`config.mk`:
```
export PLATFORM = asap7
export DESIGN_NAME = booth_mult_seq
export DESIGN_NICKNAME = d
export VERILOG_FILES = /design/src/rtl/booth_pkg.sv /design/src/rtl/booth_pp_gen.sv /design/src/rtl/booth_mult_seq.sv
export SDC_FILE = /design/constraint.sdc
export NUM_CORES = 1
export LEC_CHECK = 0
export BUFFER_PORTS_ARGS = -buffer_cell BUFx3_ASAP7_75t_R
export CAP_MARGIN = 40
export CORE_MARGIN = 1.2
export CORE_UTILIZATION = 40
export CORNER = TC
export DETAILED_ROUTE_END_ITERATION = 6
export GPL_TIMING_DRIVEN = 1
export SLEW_MARGIN = 20
export SYNTH_ARGS = -nofsm -noshare
export SYNTH_HDL_FRONTEND = slang
export SYNTH_SLANG_ARGS = --single-unit
```
`constraint.sdc`:
```
# times in ps, capacitances in fF
create_clock -name clk -period 1850 [get_ports clk]
set_input_delay 0 -clock clk [delete_from_list [all_inputs] [get_ports clk]]
set_output_delay 0 -clock clk [all_outputs]
set_load 2 [all_outputs]
```
`src/rtl/booth_pkg.sv`:
```
// Shared definitions for the radix-4 Booth multiplier: action codes, FSM states,
// the Booth group encoder and the iteration-count helper.
package booth_pkg;

  localparam logic [2:0] ACT_ZERO = 3'd0;
  localparam logic [2:0] ACT_PM   = 3'd1;
  localparam logic [2:0] ACT_P2M  = 3'd2;
  localparam logic [2:0] ACT_NM   = 3'd3;
  localparam logic [2:0] ACT_N2M  = 3'd4;

  typedef enum logic [1:0] {
    IDLE,
    RUN,
    DONE
  } state_t;

  function automatic int iter_count(input int width);
    return width / 2;
  endfunction

  // Group bits are {b[2i+1], b[2i], b[2i-1]}
  function automatic logic [2:0] booth_encode(input logic [2:0] grp);
    logic [2:0] act;
    case (grp)
      3'b001, 3'b010: act = ACT_PM;
      3'b011:         act = ACT_P2M;
      3'b100:         act = ACT_N2M;
      3'b101, 3'b110: act = ACT_NM;
      default:        act = ACT_ZERO;
    endcase
    return act;
  endfunction

endpackage

```
`src/rtl/booth_pp_gen.sv`:
```
// Maps a Booth action code and multiplicand to a WIDTH+2 bit partial product.
// The extra two bits let -2M be represented even for the most negative M.
module booth_pp_gen
  import booth_pkg::*;
#(
  parameter int WIDTH = 8
) (
  input  logic [2:0]       act,
  input  logic [WIDTH-1:0] m,
  output logic [WIDTH+1:0] pp
);

  logic [WIDTH+1:0] m_ext;

  assign m_ext = {{2{m[WIDTH-1]}}, m};

  always_comb begin
    pp = '0;
    case (act)
      ACT_PM:  pp = m_ext;
      ACT_P2M: pp = m_ext << 1;
      ACT_NM:  pp = -m_ext;
      ACT_N2M: pp = -(m_ext << 1);
      default: pp = '0;
    endcase
  end

endmodule

```
`src/rtl/booth_mult_seq.sv`:
```
// Iterative radix-4 Booth multiplier, one Booth group per clock, valid/ready on both sides.
// Optional BOOTH_EARLY_TERM_EN: finish as soon as the remaining multiplier bits are all equal.
module booth_mult_seq
  import booth_pkg::*;
#(
  parameter int WIDTH = 8
) (
  input  logic                 clk,
  input  logic                 rst_n,
  input  logic                 in_valid,
  output logic                 in_ready,
  input  logic [WIDTH-1:0]     multiplicand,
  input  logic [WIDTH-1:0]     multiplier,
  output logic                 out_valid,
  input  logic                 out_ready,
  output logic [2*WIDTH-1:0]   product,
  output logic                 busy
);

  localparam int ITER = iter_count(WIDTH);
  localparam int CW   = (ITER > 1) ? $clog2(ITER) : 1;

  state_t             state, state_nxt;
  logic [CW-1:0]      cnt;
  logic [WIDTH-1:0]   m_reg;
  logic [WIDTH:0]     b_reg;
  logic [2*WIDTH-1:0] acc;
  logic [2:0]         grp;
  logic [2:0]         act;
  logic [WIDTH+1:0]   pp;
  logic [2*WIDTH-1:0] pp_ext;
  logic [2*WIDTH-1:0] pp_shift;
  logic               last_grp;

  // b_reg holds the multiplier above a zero guard bit, so group cnt sits at bit 2*cnt
  assign grp      = b_reg[{cnt, 1'b0} +: 3];
  assign act      = booth_encode(grp);
  assign pp_ext   = {{(WIDTH-2){pp[WIDTH+1]}}, pp};
  assign pp_shift = pp_ext << {cnt, 1'b0};

  booth_pp_gen #(
    .WIDTH (WIDTH)
  ) u_pp_gen (
    .act (act),
    .m   (m_reg),
    .pp  (pp)
  );

`ifdef BOOTH_EARLY_TERM_EN
  logic [WIDTH-1:0] b_rem;

  // Arithmetic shift leaves only b[WIDTH-1:2cnt+1] plus sign copies
  assign b_rem    = $signed(b_reg[WIDTH:1]) >>> {cnt, 1'b1};
  assign last_grp = (cnt == CW'(ITER - 1)) || (b_rem == '0) || (b_rem == '1);
`else
  assign last_grp = (cnt == CW'(ITER - 1));
`endif

  always_ff @(posedge clk or negedge rst_n) begin
    if (!rst_n) begin
      state <= IDLE;
    end else begin
      state <= state_nxt;
    end
  end

  always_comb begin
    state_nxt = state;
    in_ready  = 1'b0;
    out_valid = 1'b0;
    busy      = 1'b0;
    case (state)
      IDLE: begin
        in_ready = 1'b1;
        if (in_valid) state_nxt = RUN;
      end
      RUN: begin
        busy = 1'b1;
        if (last_grp) state_nxt = DONE;
      end
      DONE: begin
        busy      = 1'b1;
        out_valid = 1'b1;
        if (out_ready) state_nxt = IDLE;
      end
      default: state_nxt = IDLE;
    endcase
  end

  always_ff @(posedge clk or negedge rst_n) begin
    if (!rst_n) begin
      m_reg <= '0;
      b_reg <= '0;
      acc   <= '0;
      cnt   <= '0;
    end else begin
      case (state)
        IDLE: begin
          if (in_valid) begin
            m_reg <= multiplicand;
            b_reg <= {multiplier, 1'b0};
            acc   <= '0;
            cnt   <= '0;
          end
        end
        RUN: begin
          acc <= acc + pp_shift;
          cnt <= cnt + 1'b1;
        end
        default: ;
      endcase
    end
  end

  assign product = acc;

endmodule
```
`asap7_excerpts/config.mk`:
```
# Excerpt of asap7/config.mk
# The design's config.mk overrides what is set with ?=.
export DONT_USE_CELLS          = *x1p*_ASAP7* *xp*_ASAP7*
export DONT_USE_CELLS          += SDF* ICG*
export IO_PLACER_H             ?= M4
export IO_PLACER_V             ?= M5
export MIN_ROUTING_LAYER       ?= M2
export MIN_CLK_ROUTING_LAYER   ?= M4
export MAX_ROUTING_LAYER       ?= M7
```
`asap7_excerpts/tech.lef`:
```
# Excerpt of asap7/lef/asap7_tech_1x_201209.lef
LAYER M1
  TYPE ROUTING ;
  DIRECTION VERTICAL ;
  PITCH 0.036 ;
  WIDTH 0.018 ;
END M1
LAYER M2
  TYPE ROUTING ;
  DIRECTION HORIZONTAL ;
  WIDTH 0.018 ;
  PITCH 0.045 0.036 ;
END M2
LAYER M3
  TYPE ROUTING ;
  DIRECTION VERTICAL ;
  PITCH 0.036 ;
  WIDTH 0.018 ;
END M3
LAYER M4
  TYPE ROUTING ;
  DIRECTION HORIZONTAL ;
  PITCH 0.048 ;
  WIDTH 0.024 ;
END M4
LAYER M5
  TYPE ROUTING ;
  DIRECTION VERTICAL ;
  PITCH 0.048 ;
  WIDTH 0.024 ;
END M5
LAYER M6
  TYPE ROUTING ;
  DIRECTION HORIZONTAL ;
  PITCH 0.064 ;
  WIDTH 0.032 ;
END M6
LAYER M7
  TYPE ROUTING ;
  DIRECTION VERTICAL ;
  PITCH 0.064 ;
  WIDTH 0.032 ;
  TYPE ROUTING ;
  DIRECTION VERTICAL ;
END M7
# Excerpt of asap7/lef/asap7sc7p5t_28_R_1x_220121a.lef
SITE asap7sc7p5t
  CLASS CORE ;
  SIZE 0.054 BY 0.270 ;
END asap7sc7p5t
```
`asap7_excerpts/setRC.tcl`:
```
# Excerpt of asap7/setRC.tcl
# Resistance in kohm and capacitance in fF, per um of wire. Final timing uses extracted values instead.
set_layer_rc -layer M2 -resistance 4.62311E-02 -capacitance 1.84542E-01
set_layer_rc -layer M3 -resistance 3.63251E-02 -capacitance 1.53955E-01
set_layer_rc -layer M4 -resistance 2.03083E-02 -capacitance 1.89434E-01
set_layer_rc -layer M5 -resistance 1.93005E-02 -capacitance 1.71593E-01
set_layer_rc -layer M6 -resistance 1.18619E-02 -capacitance 1.76146E-01
set_layer_rc -layer M7 -resistance 1.25311E-02 -capacitance 1.47030E-01
set_wire_rc -signal -resistance 3.23151E-02 -capacitance 1.73323E-01
set_wire_rc -clock -resistance 5.13971E-02 -capacitance 1.44549E-01
```
`asap7_excerpts/cells.lib`:
```
/* Excerpt of the cell library that the flow read, with its values unchanged. Cells: for some kinds
   of gate, the type with the most total area after synthesis (run 1). Some cells of the worst setup
   path after layout (run 1) are included. Delay tables are given for some arcs of that path, cut to
   the rows and columns near its slews and loads. Of an arc's conditions, only those that set its
   delay on the path are kept. Further tables are examples, with their first few index points only.
   Units and nominal conditions, the same in each file, are given once. Everything else is left out.
   */
/* asap7/lib/NLDM/asap7sc7p5t_AO_RVT_TT_nldm_211120.lib.gz */
library (asap7sc7p5t_AO_RVT_TT_nldm_211120) {
  delay_model : table_lookup;
  capacitive_load_unit (1,ff);
  leakage_power_unit : "1pW";
  time_unit : "1ps";
  voltage_unit : "1V";
  input_threshold_pct_fall : 50;
  input_threshold_pct_rise : 50;
  nom_temperature : 25;
  nom_voltage : 0.7;
  output_threshold_pct_fall : 50;
  output_threshold_pct_rise : 50;
  slew_lower_threshold_pct_fall : 10;
  slew_lower_threshold_pct_rise : 10;
  slew_upper_threshold_pct_fall : 90;
  slew_upper_threshold_pct_rise : 90;
  operating_conditions (PVT_0P7V_25C) {
    process : 1;
    temperature : 25;
    voltage : 0.7;
  }
  lu_table_template (delay_template_7x7_x1) {
    variable_1 : input_net_transition;
    variable_2 : total_output_net_capacitance;
  }
  power_lut_template (power_template_7x7_x1) {
    variable_1 : input_transition_time;
    variable_2 : total_output_net_capacitance;
  }
  cell (AO21x1_ASAP7_75t_R) {
    area : 0.08748;
    leakage_power () {
      value : 121.333;
    }
    pin (Y) {
      direction : output;
      function : "(A1 * A2) + (B)";
      internal_power () {
        related_pin : "B";
        when : "(!A1 * !A2)";
        rise_power (power_template_7x7_x1) {
          index_1 ("5, 10, 20");
          index_2 ("0.72, 1.44, 2.88");
          values ( \
            "0.101072, 0.105126, 0.108445", \
            "0.096912, 0.100737, 0.104178", \
            "0.092836, 0.0960597, 0.100402" \
          );
        }
      }
    }
    pin (A1) {
      direction : input;
      capacitance : 0.556025;
      rise_capacitance : 0.556025;
      fall_capacitance : 0.547479;
    }
    pin (A2) {
      direction : input;
      capacitance : 0.57002;
      rise_capacitance : 0.57002;
      fall_capacitance : 0.56961;
    }
    pin (B) {
      direction : input;
      capacitance : 0.570737;
      rise_capacitance : 0.56451;
      fall_capacitance : 0.570737;
    }
  }
  cell (AOI21x1_ASAP7_75t_R) {
    area : 0.11664;
    pin (Y) {
      direction : output;
      function : "(!A1 * !B) + (!A2 * !B)";
      timing () {
        related_pin : "B";
        timing_sense : negative_unate;
        timing_type : combinational;
        when : "(A1 * !A2)";
        cell_rise (delay_template_7x7_x1) {
          index_1 ("10, 20");
          index_2 ("1.44, 2.88, 5.76");
          values ( \
            "14.7002, 20.4118, 31.6265", \
            "17.9231, 23.5692, 34.8207" \
          );
        }
      }
    }
    pin (A1) {
      direction : input;
      capacitance : 1.11252;
      rise_capacitance : 1.09883;
      fall_capacitance : 1.11252;
    }
    pin (A2) {
      direction : input;
      capacitance : 0.963289;
      rise_capacitance : 0.963289;
      fall_capacitance : 0.962465;
    }
    pin (B) {
      direction : input;
      capacitance : 1.13437;
      rise_capacitance : 1.13437;
      fall_capacitance : 1.1324;
    }
  }
}
/* asap7/lib/NLDM/asap7sc7p5t_INVBUF_RVT_TT_nldm_220122.lib.gz */
library (asap7sc7p5t_INVBUF_RVT_TT_nldm_211120) {
  lu_table_template (delay_template_7x7_x1) {
    variable_1 : input_net_transition;
    variable_2 : total_output_net_capacitance;
  }
  cell (INVx4_ASAP7_75t_R) {
    area : 0.08748;
    pin (Y) {
      direction : output;
      function : "!A";
      timing () {
        related_pin : "A";
        timing_sense : negative_unate;
        timing_type : combinational;
        cell_rise (delay_template_7x7_x1) {
          index_1 ("160, 320");
          index_2 ("11.52, 23.04, 46.08");
          values ( \
            "52.3909, 74.2495, 105.985", \
            "71.3231, 102.13, 146.419" \
          );
        }
      }
    }
    pin (A) {
      direction : input;
      capacitance : 2.33645;
      rise_capacitance : 2.3361;
      fall_capacitance : 2.33645;
    }
  }
}
/* asap7/lib/NLDM/asap7sc7p5t_OA_RVT_TT_nldm_211120.lib.gz */
library (asap7sc7p5t_OA_RVT_TT_nldm_211120) {
  lu_table_template (delay_template_7x7_x1) {
    variable_1 : input_net_transition;
    variable_2 : total_output_net_capacitance;
  }
  cell (OA21x2_ASAP7_75t_R) {
    area : 0.10206;
    leakage_power () {
      value : 177.822;
    }
    pin (Y) {
      direction : output;
      function : "(A1 * B) + (A2 * B)";
    }
    pin (A1) {
      direction : input;
      capacitance : 0.554684;
      rise_capacitance : 0.547145;
      fall_capacitance : 0.554684;
    }
    pin (A2) {
      direction : input;
      capacitance : 0.584891;
      rise_capacitance : 0.583924;
      fall_capacitance : 0.584891;
    }
    pin (B) {
      direction : input;
      capacitance : 0.572654;
      rise_capacitance : 0.572654;
      fall_capacitance : 0.565111;
    }
  }
  cell (OA31x2_ASAP7_75t_R) {
    area : 0.2187;
    pin (Y) {
      direction : output;
      function : "(A1 * B1) + (A2 * B1) + (A3 * B1)";
      timing () {
        related_pin : "A2";
        timing_sense : positive_unate;
        timing_type : combinational;
        cell_rise (delay_template_7x7_x1) {
          index_1 ("5, 10, 20, 40, 80, 160");
          index_2 ("1.44, 2.88, 5.76");
          values ( \
            "25.9342, 29.8794, 36.5484", \
            "27.3955, 31.3509, 38.0123", \
            "30.4807, 34.4155, 41.0801", \
            "36.6358, 40.5622, 47.238", \
            "45.9848, 50.0532, 56.8444", \
            "59.0798, 63.274, 70.3393" \
          );
        }
      }
    }
    pin (A1) {
      direction : input;
      capacitance : 0.881756;
      rise_capacitance : 0.865563;
      fall_capacitance : 0.881756;
    }
    pin (A2) {
      direction : input;
      capacitance : 0.886317;
      rise_capacitance : 0.871746;
      fall_capacitance : 0.886317;
    }
    pin (A3) {
      direction : input;
      capacitance : 1.06364;
      rise_capacitance : 1.06364;
      fall_capacitance : 1.06217;
    }
    pin (B1) {
      direction : input;
      capacitance : 0.5018;
      rise_capacitance : 0.5018;
      fall_capacitance : 0.494049;
    }
  }
}
/* asap7/lib/NLDM/asap7sc7p5t_SEQ_RVT_TT_nldm_220123.lib */
library (asap7sc7p5t_SEQ_RVT_TT_nldm_220123) {
  power_lut_template (passive_power_template_7x1) {
    variable_1 : input_transition_time;
  }
  cell (DFFASRHQNx1_ASAP7_75t_R) {
    area : 0.37908;
    leakage_power () {
      value : 288.555;
    }
    pin (QN) {
      direction : output;
      function : "IQN";
    }
    pin (CLK) {
      direction : input;
      capacitance : 0.462899;
      rise_capacitance : 0.462899;
      fall_capacitance : 0.461096;
      internal_power () {
        when : "(!D * !RESETN * !SETN * !QN)";
        rise_power (passive_power_template_7x1) {
          index_1 ("5, 10, 20");
          values ( \
            "0.267014, 0.264108, 0.259228" \
          );
        }
      }
    }
    pin (D) {
      direction : input;
      capacitance : 0.561679;
      rise_capacitance : 0.561679;
      fall_capacitance : 0.558755;
    }
    pin (RESETN) {
      direction : input;
      capacitance : 0.73979;
      rise_capacitance : 0.73979;
      fall_capacitance : 0.737324;
    }
    pin (SETN) {
      direction : input;
      capacitance : 1.07945;
      rise_capacitance : 1.07724;
      fall_capacitance : 1.07945;
    }
    ff (IQN,IQNN) {
      clear : "!SETN";
      clocked_on : "CLK";
      next_state : "!D";
      preset : "!RESETN";
    }
  }
}
/* asap7/lib/NLDM/asap7sc7p5t_SIMPLE_RVT_TT_nldm_211120.lib.gz */
library (asap7sc7p5t_SIMPLE_RVT_TT_nldm_211120) {
  lu_table_template (delay_template_7x7_x1) {
    variable_1 : input_net_transition;
    variable_2 : total_output_net_capacitance;
  }
  cell (FAx1_ASAP7_75t_R) {
    area : 0.20412;
    pin (CON) {
      direction : output;
      function : "(!A * !B) + (!A * !CI) + (!B * !CI)";
      timing () {
        related_pin : "B";
        timing_sense : negative_unate;
        timing_type : combinational;
        when : "(!A * CI)";
        cell_rise (delay_template_7x7_x1) {
          index_1 ("5, 10, 20, 40");
          index_2 ("0.72, 1.44, 2.88");
          values ( \
            "20.7294, 26.5292, 37.8687", \
            "22.0323, 27.8644, 39.2851", \
            "25.1712, 31.0582, 42.4856", \
            "31.3969, 37.3889, 48.8179" \
          );
        }
      }
    }
    pin (SN) {
      direction : output;
      function : "(A * B * !CI) + (A * !B * CI) + (!A * B * CI) + (!A * !B * !CI)";
    }
    pin (A) {
      direction : input;
      capacitance : 1.82696;
      rise_capacitance : 1.82329;
      fall_capacitance : 1.82696;
    }
    pin (B) {
      direction : input;
      capacitance : 1.99671;
      rise_capacitance : 1.99586;
      fall_capacitance : 1.99671;
    }
    pin (CI) {
      direction : input;
      capacitance : 1.49446;
      rise_capacitance : 1.4923;
      fall_capacitance : 1.49446;
    }
  }
}
```
* Cells and area after synthesis (run 1), for the excerpt's cell types
** Instances and area
- DFFASRHQNx1 :: number 36, area 13.647 um^2
- AO21x1 :: number 55, area 4.811 um^2
- OA21x2 :: number 31, area 3.164 um^2
- OA31x2 :: number 8, area 1.750 um^2
- AOI21x1 :: number 12, area 1.400 um^2
- FAx1 :: number 2, area 0.408 um^2
- INVx4 :: number 1, area 0.087 um^2
- other types (47) :: number 369, area 39.716 um^2
- total :: number 514, area 64.983 um^2

* Slew, load and delay along the final worst setup path (run 1)
Loads are pin plus wire capacitance. Wire resistance can move a delay away from a plain table lookup.
** Launch
- Kind :: register to register
- Clock arrival at the launching flip-flop :: 58.5 ps
** Arc by arc
- DFFASRHQNx1 :: timing arc CLK -> QN, edges rise -> fall, wire delay to the input 0.0 ps, input slew 25.8 ps, load capacitance 20.83 fF, cell delay 138.0 ps
- INVx4 :: timing arc A -> Y, edges fall -> rise, wire delay to the input 3.6 ps, input slew 164.1 ps, load capacitance 19.95 fF, cell delay 66.1 ps
- AOI211x1 :: timing arc A1 -> Y, edges rise -> fall, wire delay to the input 6.6 ps, input slew 94.5 ps, load capacitance 4.75 fF, cell delay 57.8 ps
- OR4x1 :: timing arc A -> Y, edges fall -> fall, wire delay to the input 0.5 ps, input slew 80.4 ps, load capacitance 4.32 fF, cell delay 65.7 ps
- AND4x1 :: timing arc D -> Y, edges fall -> fall, wire delay to the input 0.8 ps, input slew 42.0 ps, load capacitance 1.93 fF, cell delay 32.2 ps
- AOI21x1 :: timing arc B -> Y, edges fall -> rise, wire delay to the input 0.2 ps, input slew 17.4 ps, load capacitance 2.46 fF, cell delay 21.0 ps
- AO21x1 :: timing arc A1 -> Y, edges rise -> rise, wire delay to the input 0.2 ps, input slew 29.8 ps, load capacitance 1.35 fF, cell delay 24.5 ps
- INVx1 :: timing arc A -> Y, edges rise -> fall, wire delay to the input 0.1 ps, input slew 16.7 ps, load capacitance 2.05 fF, cell delay 14.3 ps
- FAx1 :: timing arc B -> CON, edges fall -> rise, wire delay to the input 0.1 ps, input slew 17.9 ps, load capacitance 0.68 fF, cell delay 24.2 ps
- INVx1 :: timing arc A -> Y, edges rise -> fall, wire delay to the input 0.0 ps, input slew 35.1 ps, load capacitance 4.78 fF, cell delay 29.7 ps
- FAx1 :: timing arc CI -> CON, edges fall -> rise, wire delay to the input 0.3 ps, input slew 40.1 ps, load capacitance 2.82 fF, cell delay 46.5 ps
- OA31x2 :: timing arc A2 -> Y, edges rise -> rise, wire delay to the input 0.4 ps, input slew 69.9 ps, load capacitance 1.83 fF, cell delay 44.7 ps
- OA31x2 :: timing arc A3 -> Y, edges rise -> rise, wire delay to the input 0.1 ps, input slew 16.7 ps, load capacitance 0.98 fF, cell delay 27.2 ps
- OA31x2 :: timing arc A2 -> Y, edges rise -> rise, wire delay to the input 0.1 ps, input slew 12.2 ps, load capacitance 0.99 fF, cell delay 26.8 ps
- MAJx2 :: timing arc C -> Y, edges rise -> rise, wire delay to the input 0.1 ps, input slew 11.5 ps, load capacitance 3.32 fF, cell delay 29.2 ps
- OA211x2 :: timing arc A1 -> Y, edges rise -> rise, wire delay to the input 0.6 ps, input slew 22.6 ps, load capacitance 2.58 fF, cell delay 34.4 ps
- AND4x1 :: timing arc D -> Y, edges rise -> rise, wire delay to the input 0.2 ps, input slew 19.4 ps, load capacitance 0.73 fF, cell delay 32.0 ps
- OR4x1 :: timing arc C -> Y, edges rise -> rise, wire delay to the input 0.1 ps, input slew 15.6 ps, load capacitance 0.64 fF, cell delay 17.6 ps
** At the end point
- Data arrival time :: 804.3 ps
- Data required time :: 1895.2 ps
- Setup slack :: 1090.9 ps

==> qor.yml, run 1 <==
antenna_cells: 0
ys.flop_type: "DFFASRHQNx1"
fin_crit_sh_pct: 41.0
hp-class: "input port to async pin"
die_w_um: 15.1
finClkSkew_ps: 3.50
track_usage_pct: 8.07
cp_common_cell: "OA31x2"
critPathKind: "register to register"
syn_inst: 514
dp.cells: 656
drt_wl_total_mm: 1.50
wl_per_cell_um: 2.09
m2Wirelength_um: 586
largest_reg_flops: 16
gp_congestion: 0.549
fp.dieH_um: 15.1
grt_first_pass_wirelength_mm: 2.42
syn_area_per_cell_sq_um: 0.126
rr_endpoint: "product[15]"
area_growth_pct: 16.0
synth-seq-cells: 36
clock-sinks: 36
cts_buffers: 5
fill_cells: 834
critPathBufInv: 3
hold_ws_ps: -1.45
worst_pin_slew_ps: 201
h-tree-depth: 2
arrival_ps: 804
yosys-top-cells-area: "DFFASRHQNx1 21%, AO21x1 7.4%, OA21x2 4.9%"
crit-reg2reg-launch: "cnt[0]"
top_layer_used: "M5"
ys_seq_area_share_pct: 21.0
rsz0062_at_grt: "no"
finish.cell_count_without_fillers: 720
cpPeakStageDelay_ps: 138
yosys.cell_count.top_type: "AO21x1"
drv_cap: 0
synth_cell_types: 54
drive_above_1_share_pct: 41.4
place_area_sq_um: 70.6
num-nets-final: 649
grt_pass1_vias: 4924
dr_wl_m4_um: 87
routed-via-count: 5299
synth_top_cell_by_area: "DFFASRHQNx1"
critPathRequiredTime_ps: 1895
tns_ps: 0
cts_tree: "built"
drt_iter0_drc: 111
m3_length_um: 803
synth.cell_area_sq_um: 65.0
clkSlewWorstSetupHoldPaths_ps: 26
globalRoute.totalOverflow: 0
cts-root-buf: "BUFx4"
async_reset_ff_share_pct: 100
cts.path.max_buffers: 2
cts_resized: 0
critical_path.slowest_cell: "DFFASRHQNx1"
fp.coreArea_sq_um: 158
dieArea_sq_um: 229
initial_core_util_pct: 41.2
status: "finished, violations left"
hold_viol: 5
port_buffers: 38
violations: "negative hold slack"
synth_top_area_share_pct: 21.0
postRouteAntennaNets: 0
drc: 0
viasPerCell: 7.36
num_io_pins: 39
clk_latency_ps: 58
cp-start-kind: "register"
post-dp-hpwl_mm: 1.13
ff2ff_setup_slack_ps: 1091
cp_max_fo: 24
crit_path_end_kind: "register"
critical-path-top-delay-family: "compound AO/OA/AOI/OAI gates"
slew_headroom_pct: 37.1
path_cells: "INVx4 -> AOI211x1 -> OR4x1 -> AND4x1 -> AOI21x1 -> AO21x1 -> INVx1 -> FAx1 -> INVx1 -> FAx1 -> OA31x2 -> OA31x2 -> OA31x2 -> MAJx2 -> OA211x2 -> AND4x1 -> OR4x1"
ys_warn_count: 1
yosys-top-cells-count: "55 x AO21x1, 46 x INVx1, 36 x DFFASRHQNx1"
grt_max_degree: 37
fin_area_sq_um: 75.4
setup_viol: 0
num_rows: 46
drt_first_pass_iters: 4
min_period_ps: 759
slew_violations: 0
rr_worst_depth: 17
max_freq_mhz: 1320
## through the flow
stage               setup slack [ps]  util, %  hold WS, ps
detailed placement              1106     44.8         10.7
global placement                1115     44.8         10.4
finish                          1091     47.8        -1.45
global route                    1065     47.8         3.16
CTS                             1099     47.8        0.762
floorplan                       1238        -        -21.2
## how the worst max path moves through the flow
| stage | from | endpoint | slack, ps | cells past startpoint |
|---|---|---|---|---|
| 2_1_floorplan | cnt[0] | product[15] | 1238 | 18 |
| 3_3_place_gp | cnt[0] | product[15] | 1115 | 17 |
| 3_5_place_dp | cnt[0] | product[15] | 1106 | 17 |
| 4_1_cts | cnt[0] | product[15] | 1099 | 17 |
| 5_1_grt | cnt[0] | product[15] | 1065 | 17 |
| 6_report | cnt[0] | product[15] | 1091 | 17 |
## area by class of cell
type | instances | area (sq um) | area share, %
Timing Repair Buffer | 96 | 7.58 | 10.1
Tap cell | 92 | 2.68 | 3.56
Clock inverter | 3 | 0.219 | 0.290
Tie cell | 36 | 1.57 | 2.09
Inverter | 48 | 2.16 | 2.86
Clock buffer | 5 | 0.510 | 0.677
Sequential cell | 36 | 13.6 | 18.1
Multi-Input combinational cell | 404 | 47.0 | 62.4
## kinds of logic (layout without fill, tap and decap cells)
kind of cell / count (synthesis) / count (layout) / synth area share [%]
AO/OA/AOI/OAI: 190 / 190 / 36.6
flip-flops: 36 / 36 / 21.0
buffers and inverters: 73 / 152 / 6.62
other: 1 / 36 / 0.0673
XOR/XNOR: 27 / 27 / 6.80
AND/OR/NAND/NOR: 175 / 175 / 26.2
adder cells (fa/ha/maj): 12 / 12 / 2.65
## layout by cell type (no fill, tap or decap), drive strengths merged, types with 9 or more instances in the layout
cell,n
AOI21,12
AND4,13
NAND2,23
AOI211,10
BUF,101
NOR2,26
OR3,23
AND3,17
OR4,14
OA21,31
AO211,9
XNOR2,23
TIEHI,36
INV,51
AO32,9
OAI21,15
MAJ,10
OR2,15
AO21,55
AND2,28
OA211,14
DFFASRHQN,36
## worst register-to-register path: stages (launching register included)
cell and delay [ps]:
DFFASRHQNx1 138, INVx4 70, AOI211x1 64, OR4x1 66
AND4x1 33, AOI21x1 21, AO21x1 25, INVx1 14
FAx1 24, INVx1 30, FAx1 47, OA31x2 45
OA31x2 27, OA31x2 27, MAJx2 29, OA211x2 35
AND4x1 32, OR4x1 18
## timing repair
item / 4_1_cts / 5_1_grt
hold endpoints to repair: 56 / 0
setup buffers: 0 / 0
hold buffers: 56 / 0
## per-layer routing
metal,vias to the layer above,GRT usage (%)
M6,0,0
M7,-,0
M3,227,18.2
M5,0,1.36
M1,2066,-
M2,2980,17.2
M4,26,1.89
Power of run 1 is not shown: default switching activity piles up to over one toggle a cycle in this logic, so the estimate is an artifact.
==> inputs of run 2 (changes only) <==
==> constraint.sdc (replaced) <==
# times in ps, capacitances in fF
create_clock -name clk -period 730 [get_ports clk]
set_input_delay 0 -clock clk [delete_from_list [all_inputs] [get_ports clk]]
set_output_delay 0 -clock clk [all_outputs]
set_load 2 [all_outputs]
==> qor.yml, run 2 (synthesis results as in run 1) <==
critPathKind: "register to register"
crit-reg2reg-launch: "cnt[0]"
slew_headroom_pct: 45.2
tns_ps: 0
crit_end: "product[15]"
drc: 0
fin_util_pct: 48.0
track_usage_pct: 8.12
initial_core_util_pct: 41.2
clkSlewWorstSetupHoldPaths_ps: 25
cts_setup_buffers: 0
final_common_cell: "BUFx2"
drt_iter0_drc: 105
cts_tree: "built"
crit_path_end_kind: "register"
cts_buffers: 5
drive_above_1_share_pct: 41.6
finClkSkew_ps: 3.24
clock-sinks: 36
viasPerCell: 7.43
num_rows: 46
arrival_ps: 723
post-dp-hpwl_mm: 1.13
rsz0062_at_grt: "no"
worst_pin_slew_ps: 175
drt_wl_total_mm: 1.50
hp-class: "input port to async pin"
max_freq_mhz: 1470
crit_start: "cnt[0]"
rr_endpoint: "product[15]"
multi_input_area_sq_um: 47.0
cts-root-buf: "BUFx4"
postRouteAntennaNets: 0
port_buffers: 38
violations: "negative hold slack"
die_w_um: 15.1
clk_latency_ps: 59
rr_worst_depth: 17
hold_ws_ps: -2.83
cts.path.max_buffers: 2
critPathRequiredTime_ps: 773
routed-via-count: 5366
h-tree-depth: 2
gp_congestion: 0.559
area_growth_pct: 16.5
antenna_cells: 0
wl_per_cell_um: 2.08
register_area_sq_um: 13.6
fin_crit_sh_pct: 93.2
fp.coreArea_sq_um: 158
drv_cap: 0
status: "finished, violations left"
grt_pass1_vias: 4970
slew_violations: 0
num_io_pins: 39
cp_max_fo: 23
dieArea_sq_um: 229
drt_first_pass_iters: 4
hold_viol: 6
setup_viol: 0
fp.dieH_um: 15.1
globalRoute.totalOverflow: 0
grt_max_degree: 37
final_cell_mix: "56 x BUFx2, 55 x AO21x1, 46 x INVx1"
cp-start-kind: "register"
grt_first_pass_wirelength_mm: 2.41
num-nets-final: 651
min_period_ps: 680
largest_reg_flops: 16
fill_cells: 875
ff2ff_setup_slack_ps: 50
[run 2: what timing repair did]
item	4_1_cts	5_1_grt
resized for setup	0	0
hold buffers	56	0
hold endpoints to repair	56	0
[run 2: per-stage QoR]
stage / cell area [sq um] / cells / setup WS (ps)
global placement: 70.7 / 658 / 68.8
floorplan: 66.5 / 549 / 118
global route: 75.7 / 722 / 19.4
CTS: 75.7 / 722 / 51.6
detailed placement: 70.7 / 658 / 57.4
finish: 75.7 / 722 / 49.8
[run 2: final cells by class]
| type | count | area share (%) |
|---|---|---|
| Inverter | 48 | 2.85 |
| Tie cell | 36 | 2.08 |
| Clock inverter | 2 | 0.212 |
| Tap cell | 92 | 3.54 |
| Sequential cell | 36 | 18.0 |
| Timing Repair Buffer | 98 | 10.2 |
| Multi-Input combinational cell | 404 | 62.1 |
| Clock buffer | 6 | 0.944 |
[run 2: how the worst min path moves through the flow]
stage,end,start,depth (start not counted)
2_1_floorplan,b_reg[1],rst_n,0
3_3_place_gp,state[1],out_ready,2
3_5_place_dp,state[1],out_ready,2
4_1_cts,product[6],rst_n,3
5_1_grt,product[6],rst_n,3
6_report,product[6],rst_n,3
[run 2: metal layers]
layer	global-route usage [%]	vias up	routed length [um]
M7	0	-	0
M6	0	0	0
M5	2.15	0	34
M4	1.86	33	100
M3	17.6	279	791
M2	17.5	2986	573
M1	-	2068	-
[run 2: critical path, stage by stage (launching register included)]
cell         delay, ps
DFFASRHQNx1         94
INVx4               46
AOI211x1            54
OR4x1               64
AND4x1              31
AOI21x1             20
AO21x1              24
INVx1               14
FAx1                24
INVx1               30
FAx1                45
OA31x2              44
OA31x2              27
OA31x2              27
MAJx2               30
OA211x2             35
AND4x1              33
OR4x1               18
Power of run 2 is left out for the same reason.
==> inputs of run 3 (changes only) <==
--- a/config.mk
+++ b/config.mk
@@ -12,6 +12,7 @@
 export CORNER = TC
 export DETAILED_ROUTE_END_ITERATION = 6
 export GPL_TIMING_DRIVEN = 1
+export REMOVE_ABC_BUFFERS = 1
 export SLEW_MARGIN = 20
 export SYNTH_ARGS = -nofsm -noshare
 export SYNTH_HDL_FRONTEND = slang
==> qor.yml, run 3 (synthesis results as in run 1) <==
status: "finished, violations left"
violations: "negative hold slack"
multi_input_area_sq_um: 47.0
globalRoute.totalOverflow: 0
fin_crit_sh_pct: 92.8
hold_ws_ps: -1.83
gp_congestion: 0.553
routed-via-count: 5316
cts_buffers: 5
h-tree-depth: 2
crit_path_end_kind: "register"
track_usage_pct: 7.97
hp-class: "input port to async pin"
cts_setup_buffers: 0
max_freq_mhz: 1480
slew_headroom_pct: 43.9
num_rows: 46
die_w_um: 15.1
cts_resized: 0
critical-path-top-delay-family: "compound AO/OA/AOI/OAI gates"
drt_iter0_drc: 115
grt_pass1_vias: 4924
viasPerCell: 7.36
clk_latency_ps: 59
slew_violations: 0
wl_per_cell_um: 2.07
antenna_cells: 0
grt_first_pass_wirelength_mm: 2.39
drc: 0
clock-sinks: 36
worst_pin_slew_ps: 180
fp.coreArea_sq_um: 158
drt_first_pass_iters: 4
cp-start-kind: "register"
fill_cells: 850
final_cell_mix: "56 x BUFx2, 55 x AO21x1, 46 x INVx1"
critPathRequiredTime_ps: 774
dieArea_sq_um: 229
cp_common_cell: "OA31x2"
m2Wirelength_um: 575
cts-root-buf: "BUFx4"
post-dp-hpwl_mm: 1.13
postRouteAntennaNets: 0
grt_max_degree: 37
area_growth_pct: 16.5
m3_length_um: 789
num-nets-final: 651
drive_above_1_share_pct: 41.6
cts_tree: "built"
tns_ps: 0
initial_core_util_pct: 41.2
cpPeakStageDelay_ps: 94
cts.path.max_buffers: 2
register_area_sq_um: 13.6
drv_cap: 0
largest_reg_flops: 16
final_common_cell: "BUFx2"
postCtsHoldBufs: 56
min_period_ps: 677
critical_path.slowest_cell: "DFFASRHQNx1"
cp_max_fo: 23
dr_wl_m4_um: 98
port_buffers: 38
drt_wl_total_mm: 1.49
rsz0062_at_grt: "no"
critPathBufInv: 3
clkSlewWorstSetupHoldPaths_ps: 25
fp.dieH_um: 15.1
finClkSkew_ps: 3.41
critPathKind: "register to register"
arrival_ps: 721
path_cells: "INVx4 -> AOI211x1 -> OR4x1 -> AND4x1 -> AOI21x1 -> AO21x1 -> INVx1 -> FAx1 -> INVx1 -> FAx1 -> OA31x2 -> OA31x2 -> OA31x2 -> MAJx2 -> OA211x2 -> AND4x1 -> OR4x1"
num_io_pins: 39
setup_viol: 0
hold_viol: 7
## run 3: cell counts in the layout (fill, tap and decap cells not counted)
Identical to the previous run, type by type.
## run 3: tightest hold or removal path, cell delays in order
cell and delay (ps):
BUFx2 13, BUFx3 14, BUFx2 72
## run 3: worst paths after layout
check,startpoint,endpoint,slack (ps),cells after the start
hold / removal,rst_n,product[5],-2,3
hold reg to reg,product[1],product[1],65,1
min in group clk,multiplier[2],b_reg[3],7,5
setup reg to reg,cnt[0],product[15],53,17
setup / recovery,cnt[0],product[15],53,17
max in group asynchronous,rst_n,b_reg[3],695,3
## run 3: area by class of cell
class	count	area share (%)
clock buffers	6	0.944
clock inverters	2	0.212
inverters	48	2.85
multi-input cells	404	62.1
flip-flops and latches	36	18.0
well taps	92	3.54
tie cells	36	2.08
repair buffers	98	10.2
## run 3: layer usage
layer  GRT usage [%]  share of wire [%]  vias up
M7                 0                  0        -
M6                 0                  0        0
M5              1.58                1.9        0
M4              1.72                6.6       27
M3              17.5                 53      236
M2              17.4                 39     2981
M1                 -                  -     2072
## run 3: through the flow
| step | cells | util (%) | hold slack (ps) | cell area [sq um] | setup WS [ps] |
|---|---|---|---|---|---|
| 3_3_place_gp | 658 | 44.9 | 10.9 | 70.7 | 69.3 |
| 6_report | 722 | 48.0 | -1.83 | 75.7 | 52.7 |
| 2_1_floorplan | 524 | - | -21.2 | 64.4 | 6.15 |
| 5_1_grt | 722 | 48.0 | 1.35 | 75.7 | 28.4 |
| 3_5_place_dp | 658 | 44.9 | 10.8 | 70.7 | 59.8 |
| 4_1_cts | 722 | 48.0 | 0.779 | 75.7 | 54.2 |
Power of run 3 is left out for the same reason.
